[config.mk]
export PLATFORM = asap7
export DESIGN_NAME = alu_op_sequencer_flat
export DESIGN_NICKNAME = d
export VERILOG_FILES = /design/src/rtl/alu_seq_pkg.sv /design/src/rtl/alu_op_sequencer_if.sv /design/src/rtl/alu_cond_eval.sv /design/src/rtl/alu_op_sequencer.sv /design/src/flat_wrapper.sv
export SDC_FILE = /design/constraint.sdc
export NUM_CORES = 1
export LEC_CHECK = 0
export ABC_AREA = 1
export BUFFER_PORTS_ARGS = -buffer_cell BUFx4_ASAP7_75t_R
export CELL_PAD_IN_SITES_DETAIL_PLACEMENT = 1
export CELL_PAD_IN_SITES_GLOBAL_PLACEMENT = 1
export CORE_ASPECT_RATIO = 1.25
export CORE_MARGIN = 1.5
export CORE_UTILIZATION = 43
export CORNER = TC
export DETAILED_ROUTE_END_ITERATION = 10
export PLACE_DENSITY = 0.84
export SYNTH_ARGS = -nofsm -noshare
export SYNTH_HDL_FRONTEND = slang
export SYNTH_HIERARCHICAL = 1
export SYNTH_MINIMUM_KEEP_SIZE = 0
export SYNTH_SLANG_ARGS = --single-unit
[constraint.sdc]
# times in ps, capacitances in fF
create_clock -name Clock -period 440 [get_ports Clock]
set_input_delay 44 -clock Clock [delete_from_list [all_inputs] [get_ports Clock]]
set_output_delay 44 -clock Clock [all_outputs]
set_load 5 [all_outputs]
[src/rtl/alu_seq_pkg.sv]
// alu_seq_pkg: shared types and constants for the ALU operation sequencer.
package alu_seq_pkg;
  typedef enum logic [1:0] {IDLE, ISSUE, FLAGS, RESP} seq_state_e;
  localparam logic [2:0] COND_AL = 3'd0;
  localparam logic [2:0] COND_EQ = 3'd1;
  localparam logic [2:0] COND_NE = 3'd2;
  localparam logic [2:0] COND_CS = 3'd3;
  localparam logic [2:0] COND_CC = 3'd4;
  localparam logic [2:0] COND_MI = 3'd5;
  localparam logic [2:0] COND_VS = 3'd6;
  localparam logic [2:0] COND_NV = 3'd7;
  localparam int FLAG_Z = 0;
  localparam int FLAG_C = 1;
  localparam int FLAG_N = 2;
  localparam int FLAG_O = 3;
  localparam logic [4:0] FUNSEL_ADD32 = 5'b10100;
  localparam logic [4:0] FUNSEL_LSL32 = 5'b11011;
  function automatic logic [4:0] eff_count(input logic [4:0] c);
    return c == 5'd0 ? 5'd1 : c;
  endfunction
endpackage

[src/rtl/alu_op_sequencer_if.sv]
// alu_op_sequencer_if: command, ALU and response signals of the sequencer.
interface alu_op_sequencer_if;
  logic        CmdValid;
  logic        CmdReady;
  logic [4:0]  CmdOp;
  logic [4:0]  CmdCount;
  logic        CmdSetFlags;
  logic [2:0]  CmdCond;
  logic [31:0] CmdA;
  logic [31:0] CmdB;
  logic [4:0]  FunSel;
  logic        WF;
  logic [31:0] AluA;
  logic [31:0] AluB;
  logic [31:0] AluResult;
  logic [3:0]  FlagsIn;
  logic        RspValid;
  logic        RspReady;
  logic [31:0] RspResult;
  logic [3:0]  RspFlags;
  logic        RspCondMet;
  modport master (
    input  CmdValid, CmdOp, CmdCount, CmdSetFlags, CmdCond, CmdA, CmdB,
    input  AluResult, FlagsIn, RspReady,
    output CmdReady, FunSel, WF, AluA, AluB,
    output RspValid, RspResult, RspFlags, RspCondMet
  );
  modport slave (
    output CmdValid, CmdOp, CmdCount, CmdSetFlags, CmdCond, CmdA, CmdB,
    output AluResult, FlagsIn, RspReady,
    input  CmdReady, FunSel, WF, AluA, AluB,
    input  RspValid, RspResult, RspFlags, RspCondMet
  );
endinterface

[src/rtl/alu_cond_eval.sv]
// alu_cond_eval: evaluates a 3-bit condition code against the Z/C/N/O flags.
module alu_cond_eval
  import alu_seq_pkg::*;
(
  input  logic [2:0] Cond,
  input  logic [3:0] Flags,
  output logic       CondMet
);
  always_comb begin
    CondMet = 1'b0;
    case (Cond)
      COND_AL: CondMet = 1'b1;
      COND_EQ: CondMet = Flags[FLAG_Z];
      COND_NE: CondMet = !Flags[FLAG_Z];
      COND_CS: CondMet = Flags[FLAG_C];
      COND_CC: CondMet = !Flags[FLAG_C];
      COND_MI: CondMet = Flags[FLAG_N];
      COND_VS: CondMet = Flags[FLAG_O];
      COND_NV: CondMet = 1'b0;
      default: CondMet = 1'b0;
    endcase
  end
endmodule

[src/rtl/alu_op_sequencer.sv]
// alu_op_sequencer: issues one ALU operation per command, repeating it with the
// result fed back into A, then returns result, registered flags and condition.
module alu_op_sequencer
  import alu_seq_pkg::*;
(
  input  logic Clock,
  input  logic Reset,
  alu_op_sequencer_if.master bus
);
  seq_state_e  state, state_nx;
  logic [4:0]  op, cnt;
  logic [2:0]  cond;
  logic [31:0] a, b, acc;
  logic [3:0]  flags;
  logic        set_flags, first, accept, issuing, rsp, cond_met;
  assign accept  = bus.CmdValid && bus.CmdReady;
  assign issuing = state == ISSUE;
  assign rsp     = state == RESP;
  always_comb begin
    state_nx = state;
    case (state)
      IDLE:    state_nx = accept ? ISSUE : IDLE;
      ISSUE:   state_nx = cnt == 5'd1 ? FLAGS : ISSUE;
      FLAGS:   state_nx = RESP;
      RESP:    state_nx = bus.RspReady ? IDLE : RESP;
      default: state_nx = IDLE;
    endcase
  end
  // Flags are sampled in FLAGS because the ALU clears them once WF drops.
  always_ff @(posedge Clock) begin
    if (!Reset) begin
      state     <= IDLE;
      op        <= '0;
      cnt       <= '0;
      cond      <= '0;
      a         <= '0;
      b         <= '0;
      acc       <= '0;
      flags     <= '0;
      set_flags <= 1'b0;
      first     <= 1'b0;
    end else begin
      state <= state_nx;
      if (accept) begin
        op        <= bus.CmdOp;
        cnt       <= eff_count(bus.CmdCount);
        set_flags <= bus.CmdSetFlags;
        cond      <= bus.CmdCond;
        a         <= bus.CmdA;
        b         <= bus.CmdB;
        first     <= 1'b1;
      end
      if (issuing) begin
        acc   <= bus.AluResult;
        cnt   <= cnt - 5'd1;
        first <= 1'b0;
      end
      if (state == FLAGS && set_flags) flags <= bus.FlagsIn;
    end
  end
  alu_cond_eval u_cond (.Cond(cond), .Flags(flags), .CondMet(cond_met));
  assign bus.CmdReady   = Reset && state == IDLE;
  assign bus.FunSel     = issuing ? op : '0;
  assign bus.WF         = issuing && set_flags;
  assign bus.AluA       = issuing ? (first ? a : acc) : '0;
  assign bus.AluB       = issuing ? b : '0;
  assign bus.RspValid   = rsp;
  assign bus.RspResult  = rsp ? acc : '0;
  assign bus.RspFlags   = rsp ? flags : '0;
  assign bus.RspCondMet = rsp && cond_met;
endmodule
[src/flat_wrapper.sv]
// flat-port wrapper written by rule: the top's interface ports become plain ports
module alu_op_sequencer_flat import alu_seq_pkg::*;
  (Clock, Reset, bus_CmdValid, bus_CmdOp, bus_CmdCount, bus_CmdSetFlags, bus_CmdCond, bus_CmdA, bus_CmdB, bus_AluResult, bus_FlagsIn, bus_RspReady, bus_CmdReady, bus_FunSel, bus_WF, bus_AluA, bus_AluB, bus_RspValid, bus_RspResult, bus_RspFlags, bus_RspCondMet);
  alu_op_sequencer_if bus_i ();
  input  logic Clock;
  input  logic Reset;
  input wire logic [$bits(bus_i.CmdValid)-1:0] bus_CmdValid;
  input wire logic [$bits(bus_i.CmdOp)-1:0] bus_CmdOp;
  input wire logic [$bits(bus_i.CmdCount)-1:0] bus_CmdCount;
  input wire logic [$bits(bus_i.CmdSetFlags)-1:0] bus_CmdSetFlags;
  input wire logic [$bits(bus_i.CmdCond)-1:0] bus_CmdCond;
  input wire logic [$bits(bus_i.CmdA)-1:0] bus_CmdA;
  input wire logic [$bits(bus_i.CmdB)-1:0] bus_CmdB;
  input wire logic [$bits(bus_i.AluResult)-1:0] bus_AluResult;
  input wire logic [$bits(bus_i.FlagsIn)-1:0] bus_FlagsIn;
  input wire logic [$bits(bus_i.RspReady)-1:0] bus_RspReady;
  output wire logic [$bits(bus_i.CmdReady)-1:0] bus_CmdReady;
  output wire logic [$bits(bus_i.FunSel)-1:0] bus_FunSel;
  output wire logic [$bits(bus_i.WF)-1:0] bus_WF;
  output wire logic [$bits(bus_i.AluA)-1:0] bus_AluA;
  output wire logic [$bits(bus_i.AluB)-1:0] bus_AluB;
  output wire logic [$bits(bus_i.RspValid)-1:0] bus_RspValid;
  output wire logic [$bits(bus_i.RspResult)-1:0] bus_RspResult;
  output wire logic [$bits(bus_i.RspFlags)-1:0] bus_RspFlags;
  output wire logic [$bits(bus_i.RspCondMet)-1:0] bus_RspCondMet;
  assign bus_i.CmdValid = bus_CmdValid;
  assign bus_i.CmdOp = bus_CmdOp;
  assign bus_i.CmdCount = bus_CmdCount;
  assign bus_i.CmdSetFlags = bus_CmdSetFlags;
  assign bus_i.CmdCond = bus_CmdCond;
  assign bus_i.CmdA = bus_CmdA;
  assign bus_i.CmdB = bus_CmdB;
  assign bus_i.AluResult = bus_AluResult;
  assign bus_i.FlagsIn = bus_FlagsIn;
  assign bus_i.RspReady = bus_RspReady;
  assign bus_CmdReady = bus_i.CmdReady;
  assign bus_FunSel = bus_i.FunSel;
  assign bus_WF = bus_i.WF;
  assign bus_AluA = bus_i.AluA;
  assign bus_AluB = bus_i.AluB;
  assign bus_RspValid = bus_i.RspValid;
  assign bus_RspResult = bus_i.RspResult;
  assign bus_RspFlags = bus_i.RspFlags;
  assign bus_RspCondMet = bus_i.RspCondMet;
  alu_op_sequencer u_core (.Clock(Clock), .Reset(Reset), .bus(bus_i));
endmodule
---- Yosys cells after proc, flatten, opt, wreduce, memory -nomap -nowiden ----
Cells that the tools add are included.
storage, ports and cells
  latch bits .............................. 0
  memory bits (read-only) ................. 0
  memories ................................ 0
  memory bits (writable) .................. 0
  output and inout port bits .............. 109
  register bits after elaboration ......... 117
cells by class
  muxes and demuxes ....................... 14
  bitwise operators ....................... 1
  magnitude comparators ................... 0
  $add $sub $neg .......................... 1
  equal/unequal tests ..................... 11
  multiply operators ...................... 0
  div/mod/pow operators ................... 0
  reduce and logical (&&, ||, !) cells .... 12
  shift-type cells ........................ 0
operators by type and width
  cell                   number
  $mux W32               4
  $mux W5                4
  $eq A3 B3 Y1 const B   4
  $pmux W1 S8            1
  $pmux W2 S4            1
  $eq A3 B2 Y1 const B   2
  $eq A5 B1 Y1 const B   1
  $logic_and A1 B1 Y1    5
  $logic_not A5 Y1       1
  $sub A5 B1 Y5 const B  1
  $eq A2 B2 Y1 const B   2
  $mux W2                2
  $mux W4                1
  $eq A3 B1 Y1 const B   1
  $logic_not A3 Y1       1
  $eq A2 B1 Y1 const B   1
  $logic_not A1 Y1       2
  $logic_not A2 Y1       1
  $reduce_bool A2 Y1     1
  $reduce_or A2 Y1       1
  $mux W1                1
  $not A1 Y1             1

---- Depth between registers and ports, before layout ----
Gate-level depths: netlist (run 1).
  depth in word-level cells ............... 5
  mapped depth ............................ 8
  depth with buffers taken out ............ 6

---- Modules after synthesis ----
Netlist (run 1), hierarchy kept.
modules (own cells, without submodules)
  module            area each (um^2)  seq. area each (um^2)  cells an instance  times used
  alu_op_sequencer  85.935            34.117                 640                1
  alu_cond_eval     1.458             0.000                  15                 1

---- Least setup slack after synthesis (run 1) ----
Ideal clock, no wire load.
  path type ............................... register -> output
  start point ............................. reg u_core.state[0]
  end point ............................... out bus_AluA[30]
  cell stages (with the launch flop) ...... 8
  arrival time ............................ 221.9 ps
  slack ................................... 174.1 ps
  path through ............................ DFFHQNx1 -> BUFx6f -> INVx2 -> NAND2x1 -> BUFx3 -> BUFx3 -> AO21x1 -> AOI21x1
between the ends
  longest elaborated chain between the ends .. 2
ends and longest elaborated chain
  what                    RTL line                text
  start, declared         alu_op_sequencer.sv:10  seq_state_e state, state_nx;
  start signal, assigned  alu_op_sequencer.sv:43  state <= state_nx;
  $eq A2 B1 Y1            alu_op_sequencer.sv:17  assign issuing = state == ISSUE;
  $mux W32                alu_op_sequencer.sv:65  assign bus.AluA = issuing ? (first ? a : acc) : '0;
  end, declared           flat_wrapper.sv:20      output wire logic [$bits(bus_i.AluA)-1:0] bus_AluA;
No other way between the ends.

---- Worst setup path after layout (run 1) ----
  start point ............................. reg u_core.state[0]
  end point ............................... out bus_AluA[21]
Same word-level chain as after synthesis.

==> key figures, run 1 <==
Yosys
  • Syn Area/Cell: ~0.13 um^2
  • Cell area after synthesis: between 80 and 90 um^2
  • Cell accounting for the most synthesized area: DFFHQNx1
  • Synth warn: 34
  • Share of Yosys cell area claimed by the top area cell type: about two fifths
  • Syn Nets: about 770
  • Cells after Synth: 655
  • Largest cells by area after synthesis: DFFHQNx1 (39%), AOI21x1 (16%), OAI21x1 (12%), OA21x2 (7.6%), NOR2x1 (5.1%)
  • Async S/R FF share, synth: 0%
  • Dominant synthesized flop cell: DFFHQNx1
  • Sequential share of the synthesized area: between 30% and 40%
  • #FFs+latches synth: 117
  • Post-synthesis cell type count: 27

STA
  • Fin crit period: 417 ps
  • Final setup violation count: 0
  • RSZ-0062 raised after global routing: no
  • Top achievable clock speed: ~2.4 GHz
  • Setup WS post-layout: 22.6 ps
  • Final setup TNS: 0 ps
  • Final Hold Viols: 0
  • Skew final: 4.47 ps
  • Slew @ Worst Pin: 270 ps
  • Final Max Tran Viols: 0
  • Final Cycle Share: 94.9%
  • Relative slew slack: 15.7%

CTS
  • Root buf cell: BUFx4
  • Clock transition at path regs: ~14 ps
  • CTS buffer count: 17
  • Num Clock Sinks: around 120
  • H-tree levels: 4
  • Worst skew pair latency: 81 ps
  • CTS tree: done
  • CTS Buffer Depth: 2

Die
  • I/O pin cnt: approximately 230
  • Row count: 58
  • Die height: roughly 19 um
  • Initial Utilization: between 40% and 50%
  • Die width: about 16 um
  • Core Area: between 150 and 200 um^2
  • Total die area: slightly below 300 um^2

Global routing
  • Largest net degree at the start of global routing: ~150
  • Vias in the first global route: 7,073
  • Global route overflow: 0
  • GRT Util Overall: about a tenth
  • First-pass GRT wire length: ~3700 um

Critical path
  • Worst flop-to-flop path startpoint: u_core/state[1]$_SDFF_PN0_
  • Worst setup path class: register to output pin
  • Critical path launch point type: register
  • Critical-path top delay cell: DFFHQNx1
  • Critical path fanouts, max: just under 70
  • Arr. time, crit path: between 300 and 400 ps
  • CP bufs+invs: 3
  • CP Capture Type: output pin
  • Req. time, crit path: 396 ps
  • Delay-heaviest family, CP: buffers and inverters
  • CP Cell Sequence: INVx2 > NAND2x1 > BUFx6f > AO21x1 > AOI21x1 > BUFx4
  • Slowest Stage Delay on Critical Path: roughly 84 ps
  • Critical path origin: u_core/state[0]$_SDFF_PN0_

Detailed routing
  • Top Metal Used: M5
  • Drt initial violations: 113
  • WL M2: around 800 um
  • DR vias: 6,820
  • Drt pass-1 iters: 4
  • Routed WL: 2380 um
  • Vias/cell: about 6.5
  • DR WL M4: 191 um
  • Post-route ant nets: 0
  • WL M3: about 1200 um
  • DRC violations left: 0
  • Avg WL per Cell: 2.26 um

Cells and area
  • Layout area overhead: 38.9%
  • Multi-input logic area: between 40 and 50 um^2
  • Share of cells above drive strength 1: 49.1%
  • Layout net count: around 1,000
  • Diodes inserted: 0
  • Register Area: roughly 34 um^2
  • Number of fill cells in the layout: 1,454

Min path
  • Critical hold path startpoint: Reset
  • Worst hold-check path type: primary input to register

Placed design
  • Routability cong.: around 0.57
  • Placement Setup Slack: around 110 ps
  • # port buffers: between 200 and 250
  • DP HPWL: 1720 um

Run status
  • Outcome: completed

Pwr
  • Total power: just over 0.001 W
  • Leak: around 120 nW
  • Pwr dens: 8290 nW/um^2
  • Maximum vdd ir drop: about 2.7 mV

Flow run
  • Max Cap Viol: 0
## sequential cells by signal (all words and copies together) (netlist names)
register / cells
u_core/a: 32
u_core/acc: 32
u_core/b: 32
u_core/cnt: 5
u_core/cond: 3
u_core/first: 1
u_core/flags: 4
u_core/op: 5
u_core/set_flags: 1
u_core/state: 2
## tightest hold or removal path: cells and delay by family
family	cells	cell delay (ps)
buffers and inverters	2	42
AOI/OAI and AO/OA	1	10
## power breakdown
group          switching (W)  internal [W]
clock               0.000131      0.000286
combinational       0.000110     0.0000984
sequential         0.0000234      0.000356
total               0.000265      0.000740
## repair_timing
| item | CTS | global route |
|---|---|---|
| endpoints found under the hold margin | 78 | 0 |
| hold buffers | 78 | 0 |
| gates resized for setup | 0 | 0 |
| setup buffers | 0 | 0 |
## metal layers
| metal | vias up | track usage [%] |
|---|---|---|
| M3 | 350 | 20.8 |
| M2 | 3587 | 18.1 |
| M5 | 0 | 4.34 |
| M4 | 163 | 4.30 |
| M1 | 2720 | - |
| M7 | - | 0 |
| M6 | 0 | 0 |
## final timing paths
path	to	slack [ps]	cells after the start
hold reg to reg	u_core/a[26]$_SDFFE_PN0P_	52	1
setup reg to reg	u_core/a[21]$_SDFFE_PN0P_	55	7
setup / recovery	bus_AluA[21]	23	6
hold / removal	u_core/state[1]$_SDFF_PN0_	5	3
## per-stage QoR
step | util [%] | cell area (um^2) | hold slack, ps | std cells
after CTS | 60.8 | 121 | 2.35 | 1054
after global routing | 61.1 | 121 | 0.425 | 1055
after floorplan | - | 87.4 | 50.3 | 655
after global placement | 54.9 | 109 | 52.2 | 946
final | 61.1 | 121 | 4.68 | 1055
after detailed placement | 54.9 | 109 | 52.8 | 946
## synth_stat cells (2+ instances only)
cell	n
AND2x2	43
AO21x1	33
AOI21x1	118
BUFx12f	5
BUFx2	28
BUFx3	16
BUFx4f	2
BUFx5	2
BUFx6f	4
DFFHQNx1	117
INVx1	52
NAND2x1	13
NAND2x2	2
NAND3x1	3
NOR2x1	51
NOR2x2	2
OA21x2	65
OAI21x1	87
OR3x1	4
## cell families after synthesis
group           synth area share, %
compound gates                 38.4
simple gates                   12.7
flops                          39.0
buf+inv                        9.71
xor+xnor                      0.184
## cell usage in the layout (no fill, tap or decap), types with 5 or more instances in the layout
| cell | count |
|---|---|
| BUFx2 | 79 |
| NAND2x1 | 13 |
| OAI21x1 | 87 |
| BUFx4 | 227 |
| NOR2x1 | 51 |
| BUFx24 | 5 |
| OA21x2 | 65 |
| AND2x2 | 43 |
| BUFx10 | 22 |
| INVx1 | 52 |
| AO21x1 | 33 |
| AOI21x1 | 118 |
| DFFHQNx1 | 116 |
## layout make-up
type                    count  area share (%)
clock buffers              28            4.95
clock inverters             2           0.120
inverters                  55            2.07
multi-input cells         425            36.9
flip-flops and latches    117            28.1
well taps                 116            2.79
repair buffers            312            25.0
Power figures use the tool's default switching activity.
==> run 2, diff against run 1 <==
Settings changed: CORE_ASPECT_RATIO 1.25 to default.
==> run 2 against run 1 <==
Against the previous run: flip-flop and latch count unchanged; sequential share of layout area increased by 0.081 points; design area decreased by 0.29%; fmax decreased by 0.22%; setup slack got worse by 0.91 ps; die area decreased by 0.18%; final cell count decreased by 0.85%; utilization decreased by 0.38 points; non-clock buffer count increased by 2; sequential power about the same; count of clock-buffer cells in the layout decreased by 1; critical path depth unchanged.
==> key figures, run 2 (synthesis gave the netlist of run 1 again) <==
Pwr
  • Leak: 120 nW (was 121 nW)
  • Psw: 0.000272 W (was 0.000265 W)
  • Clock share of power: 43.2% (was 41.5%)
  • Cell Int Power: 0.000758 W (was 0.000740 W)
  • Net switching fraction of the power: 26.5% (was 26.4%)
  • Pwr dens: 8510 nW/um^2 (was 8290 nW/um^2)
  • Register share of total power: 36.8% (was 37.8%)
  • Combinational power share: 20.0% (was 20.8%)
  • Maximum vdd ir drop: 3.62 mV (was 2.75 mV)

Global routing
  • Vias in the first global route: 7,054 (was 7,073)
  • Largest net degree at the start of global routing: 112 (was 149)
  • Global route overflow: 0 (unchanged)
  • GRT Util Overall: 9.64% (was 9.76%)
  • First-pass GRT wire length: 3700 um (was 3730 um)

CTS
  • Worst skew pair latency: 81 ps (about the same)
  • H-tree levels: 4 (unchanged)
  • Root buf cell: BUFx4 (unchanged)
  • Num Clock Sinks: 117 (unchanged)
  • CTS Buffer Depth: 2 (unchanged)
  • CTS buffer count: 17 (unchanged)
  • CTS tree: done (unchanged)
  • Clock transition at path regs: 14 ps (about the same)

Critical path
  • R2R setup slack: 105 ps (was 55 ps)
  • Req. time, crit path: 396 ps (about the same)
  • Worst flop-to-flop path startpoint: u_core/state[1]$_SDFF_PN0_ (unchanged)
  • R2R depth: 6 (was 7)
  • Arr. time, crit path: 374 ps (was 373 ps)
  • Worst setup path class: register to output pin (unchanged)
  • Critical path fanouts, max: 78 (was 68)
  • CP Capture Type: output pin (unchanged)
  • Worst flop-to-flop path endpoint: u_core/b[0]$_SDFFE_PN0P_ (was u_core/a[21]$_SDFFE_PN0P_)
  • Critical path launch point type: register (unchanged)

Die
  • Die height: 17.3 um (was 18.9 um)
  • Initial Utilization: 43.8% (was 44.0%)
  • Row count: 52 (was 58)
  • Core Area: 199 um^2 (about the same)
  • Die width: 17.3 um (was 15.8 um)
  • Total die area: 298 um^2 (about the same)
  • I/O pin cnt: 227 (unchanged)

Detailed routing
  • Post-route ant nets: 0 (unchanged)
  • DR vias: 6,772 (was 6,820)
  • WL M3: 1140 um (was 1220 um)
  • DR WL M4: 229 um (was 191 um)
  • DRC violations left: 0 (unchanged)
  • Vias/cell: 6.47 (was 6.46)
  • Avg WL per Cell: 2.24 um (was 2.26 um)
  • WL M2: 824 um (was 804 um)
  • Routed WL: 2350 um (was 2380 um)
  • Drt initial violations: 110 (was 113)
  • Drt pass-1 iters: 2 (was 4)

Placed design
  • Number of placed instances, taps included: 936 (was 946)
  • DP HPWL: 1710 um (was 1720 um)
  • Routability cong.: 0.551 (was 0.571)
  • # port buffers: 226 (unchanged)

Cells and area
  • Final Util: 60.7% (was 61.1%)
  • Multi-input logic area: 44.8 um^2 (unchanged)
  • Layout net count: 1,048 (was 1,046)
  • Layout area overhead: 38.5% (was 38.9%)
  • Post-Layout Cell Count: 1,046 (was 1,055)
  • Largest regs: u_core/a: 32 flops, u_core/acc: 32 flops, u_core/b: 32 flops (unchanged)
  • Register Area: 34.1 um^2 (unchanged)
  • Share of cells above drive strength 1: 49.3% (was 49.1%)
  • Commonest non-fill, non-tap cell in the layout: BUFx4 (unchanged)
  • Most frequent cells in the layout: BUFx4 (227), AOI21x1 (118), DFFHQNx1 (116) (unchanged)
  • Number of fill cells in the layout: 1,460 (was 1,454)
  • Diodes inserted: 0 (unchanged)

STA
  • Final Hold Viols: 0 (unchanged)
  • Skew final: 4.09 ps (was 4.47 ps)
  • Fin crit period: 418 ps (was 417 ps)
  • Final Cycle Share: 95.1% (was 94.9%)
  • Relative slew slack: 23.9% (was 15.7%)
  • Top achievable clock speed: 2.39 GHz (was 2.40 GHz)
  • Slew @ Worst Pin: 244 ps (was 270 ps)
  • Final setup violation count: 0 (unchanged)
  • Final Max Tran Viols: 0 (unchanged)
  • RSZ-0062 raised after global routing: no (unchanged)
  • Final setup TNS: 0 ps (unchanged)

Run status
  • Outcome: completed (unchanged)

Min path
  • WHS Path Cells: 3 (unchanged)
  • Critical hold path startpoint: bus_AluResult[16] (was Reset)
  • Worst hold-check path type: primary input to register (unchanged)
  • Worst Hold Endpoint: u_core/acc[16]$_SDFFE_PN0P_ (was u_core/state[1]$_SDFF_PN0_)

Flow run
  • Max Cap Viol: 0 (unchanged)
## run 2: worst max path at each step
stage                                          start                         end  slack (ps)  cells past startpoint
after floorplan           u_core/state[0]$_SDFF_PN0_                bus_AluA[30]         174                      7
after global placement    u_core/state[0]$_SDFF_PN0_  u_core/cnt[2]$_SDFFE_PN0P_         113                      7
after detailed placement  u_core/state[0]$_SDFF_PN0_  u_core/cnt[3]$_SDFFE_PN0P_         100                      7
after CTS                 u_core/state[0]$_SDFF_PN0_                 bus_AluA[2]          23                      6
after global routing      u_core/state[0]$_SDFF_PN0_                bus_AluA[14]           6                      6
final                     u_core/state[0]$_SDFF_PN0_                bus_AluA[14]          22                      6
## run 2: power by group through the flow
stage	combinational [W]	sequential, W	clock (W)
final	0.000206	0.000379	0.000445
after global routing	0.000215	0.000381	0.000460
after CTS	0.000206	0.000379	0.000450
after detailed placement	0.000193	0.000389	0
after global placement	0.000190	0.000388	0
after floorplan	0.000149	0.000385	0
## run 2: cell type report
cell class / instances / area share, %
multi-input combinational: 425 / 37.0
sequential: 117 / 28.2
timing repair buffer: 314 / 24.7
clock buffer: 27 / 5.17
tap: 104 / 2.51
inverter: 55 / 2.07
clock inverter: 4 / 0.313
## run 2: per-stage QoR
stage / worst slack, ps / total power [W] / instance area, um^2 / hold slack, ps
finish: 21.7 / 0.00103 / 121 / 8.50
global route: 5.94 / 0.00106 / 121 / 2.21
CTS: 22.7 / 0.00104 / 121 / 5.12
detailed placement: 100 / 0.000582 / 109 / 52.7
global placement: 113 / 0.000578 / 109 / 52.0
floorplan: 174 / 0.000533 / 87.4 / 50.3
## run 2: routing by layer
metal,up-vias,global-route usage (%),part of all wire [%]
M1,2725,-,-
M2,3544,18.6,35
M3,353,19.6,49
M4,146,4.93,9.8
M5,2,4.03,6.5
M6,2,0,0
M7,-,0,0
## run 2: what timing repair did
| item | CTS | global route |
|---|---|---|
| setup buffers | 0 | 0 |
| hold endpoints to repair | 83 | 0 |
| gates resized for setup | 0 | 0 |
| hold buffers | 79 | 0 |
## run 2: worst max-delay path, stage by stage (launching register included)
cell and delay, ps:
DFFHQNx1 84, INVx2 21, NAND2x1 21, BUFx6f 61
AO21x1 36, AOI21x1 11, BUFx4 39
==> run 3, diff against run 2 <==
Settings changed: BUFFER_PORTS_ARGS -buffer_cell BUFx4_ASAP7_75t_R to -buffer_cell BUFx3_ASAP7_75t_R.
==> run 3 against run 2 <==
Against the previous run: the flow now finishes with violations (slew limit); power fell by 2.0%; flip-flop and latch count is the same; clock power down 7.6%; critical endpoint is now bus_AluA[7].
==> key figures, run 3 (synthesis gave the netlist of run 1 again) <==
Global routing
  • Vias in the first global route: 7,638 (was 7,054)
  • Largest net degree at the start of global routing: 97 (was 112)
  • First-pass GRT wire length: 4040 um (was 3700 um)
  • GRT Util Overall: 10.5% (was 9.64%)
  • Global route overflow: 0 (unchanged)

Critical path
  • Req. time, crit path: 396 ps (about the same)
  • Critical-path top delay cell: DFFHQNx1 (unchanged)
  • Delay-heaviest family, CP: buffers and inverters (unchanged)
  • CP Capture Type: output pin (unchanged)
  • CP bufs+invs: 3 (unchanged)
  • Arr. time, crit path: 350 ps (was 374 ps)
  • CP Cell Sequence: INVx2 > NAND2x1 > BUFx6f > AO21x1 > AOI21x1 > BUFx3 (was INVx2 > NAND2x1 > BUFx6f > AO21x1 > AOI21x1 > BUFx4)
  • Critical path fanouts, max: 67 (was 78)
  • Worst setup path class: register to output pin (unchanged)
  • Slowest Stage Delay on Critical Path: 84 ps (about the same)
  • Critical path launch point type: register (unchanged)

Detailed routing
  • Avg WL per Cell: 2.27 um (was 2.24 um)
  • Drt pass-1 iters: 3 (was 2)
  • DR vias: 7,458 (was 6,772)
  • Vias/cell: 6.51 (was 6.47)
  • DRC violations left: 0 (unchanged)
  • Routed WL: 2600 um (was 2350 um)
  • Drt initial violations: 129 (was 110)
  • Post-route ant nets: 0 (unchanged)

STA
  • Setup WS post-layout: 46.0 ps (was 21.7 ps)
  • Slew @ Worst Pin: 361 ps (was 244 ps)
  • Relative slew slack: -12.7% (was 23.9%)
  • RSZ-0062 raised after global routing: no (unchanged)
  • Fin crit period: 394 ps (was 418 ps)
  • Hold slack: 3.06 ps (was 8.50 ps)
  • Final setup TNS: 0 ps (unchanged)
  • Final Cycle Share: 89.6% (was 95.1%)
  • Final setup violation count: 0 (unchanged)
  • Skew final: 4.22 ps (was 4.09 ps)
  • Final Hold Viols: 0 (unchanged)
  • Top achievable clock speed: 2.54 GHz (was 2.39 GHz)
  • Final Max Tran Viols: 47 (was 0)

Cells and area
  • Share of cells above drive strength 1: 54.1% (was 49.3%)
  • Largest regs: u_core/a: 32 flops, u_core/acc: 32 flops, u_core/b: 32 flops (unchanged)
  • Commonest non-fill, non-tap cell in the layout: BUFx3 (was BUFx4)
  • Diodes inserted: 0 (unchanged)
  • Number of fill cells in the layout: 1,558 (was 1,460)
  • Layout area overhead: 42.4% (was 38.5%)
  • Most frequent cells in the layout: BUFx3 (232), BUFx2 (178), AOI21x1 (118) (was BUFx4 (227), AOI21x1 (118), DFFHQNx1 (116))
  • Layout net count: 1,147 (was 1,048)

Placed design
  • # port buffers: 226 (unchanged)
  • Routability cong.: 0.546 (was 0.551)
  • Placement Setup Slack: 119 ps (was 100 ps)
  • DP HPWL: 1750 um (was 1710 um)

Die
  • Initial Utilization: 43.8% (unchanged)
  • Total die area: 298 um^2 (unchanged)
  • Core Area: 199 um^2 (unchanged)
  • I/O pin cnt: 227 (unchanged)
  • Row count: 52 (unchanged)
  • Die height: 17.3 um (unchanged)
  • Die width: 17.3 um (unchanged)

Run status
  • Failing checks: slew limit
  • Outcome: complete, but fails checks (was completed)

Pwr
  • Leak: 121 nW (was 120 nW)
  • Maximum vdd ir drop: 3.44 mV (was 3.62 mV)
  • Pwr dens: 8120 nW/um^2 (was 8510 nW/um^2)

Min path
  • Worst hold-check path type: primary input to register (unchanged)

CTS
  • Worst skew pair latency: 81 ps (about the same)
  • CTS buffer count: 17 (unchanged)
  • CTS Buffer Depth: 2 (unchanged)
  • Num Clock Sinks: 117 (unchanged)
  • Root buf cell: BUFx4 (unchanged)
  • Setup bufs post-CTS: 0 (unchanged)
  • Clock transition at path regs: 14 ps (about the same)
  • H-tree levels: 4 (unchanged)
  • CTS tree: done (unchanged)

Flow run
  • Max Cap Viol: 0 (unchanged)
run 3: cell types whose count changed in the layout (fill, tap and decap cells not counted):
cell	previous run	this run
BUFx10	23	24
INVx5	4	1
INVx3	2	3
BUFx6f	1	3
BUFx24	4	2
BUFx2	79	178
BUFx3	6	232
BUFx4	227	2
run 3: power breakdown:
part           switching [W]  leakage (nW)  internal, W  total (W)
Clock               0.000131          9.04     0.000280   0.000411
Combinational       0.000117          85.8     0.000102   0.000219
Sequential         0.0000232          26.3     0.000356   0.000380
run 3: final cells by class:
cell class / count / area, um^2 / area share [%]
multi-input cells: 425 / 44.8 / 36.0
flip-flops and latches: 117 / 34.1 / 27.4
clock buffers: 29 / 5.93 / 4.77
clock inverters: 2 / 0.146 / 0.117
repair buffers: 413 / 33.9 / 27.2
inverters: 55 / 2.51 / 2.02
well taps: 104 / 3.03 / 2.44
run 3: tightest hold or removal path: stages:
cell and delay (ps):
BUFx2 15, BUFx3 17, OAI21x1 12, AOI21x1 9
run 3: path summary, 6_finish.rpt:
| kind | from | to | slack, ps | depth (start not counted) |
|---|---|---|---|---|
| worst min register to register | u_core/a[6]$_SDFFE_PN0P_ | u_core/a[6]$_SDFFE_PN0P_ | 52 | 1 |
| worst max register to register | u_core/state[1]$_SDFF_PN0_ | u_core/a[16]$_SDFFE_PN0P_ | 67 | 6 |
| worst max-delay path | u_core/state[0]$_SDFF_PN0_ | bus_AluA[7] | 46 | 6 |
| worst min-delay path | bus_CmdA[16] | u_core/a[16]$_SDFFE_PN0P_ | 3 | 4 |
run 3: stage by stage:
step | instances | power [W] | utilization (%) | area [um^2]
4_1_cts | 1131 | 0.00101 | 61.9 | 123
3_5_place_dp | 938 | 0.000577 | 52.9 | 106
3_3_place_gp | 938 | 0.000573 | 52.9 | 106
5_1_grt | 1145 | 0.00104 | 62.4 | 124
6_report | 1145 | 0.00101 | 62.4 | 124
2_1_floorplan | 655 | 0.000533 | - | 87.4
run 3: metal layers:
metal | track usage (%) | up-vias | routed length, um
M1 | - | 2923 | -
M2 | 20.0 | 3987 | 885
M3 | 22.9 | 392 | 1360
M4 | 3.91 | 156 | 209
M5 | 4.15 | 0 | 148
M6 | 0 | 0 | 0
M7 | 0 | - | 0
run 3: timing repair:
action,CTS,global route
endpoints found under the hold margin,110,14
hold buffers,162,14
gates resized for setup,0,0
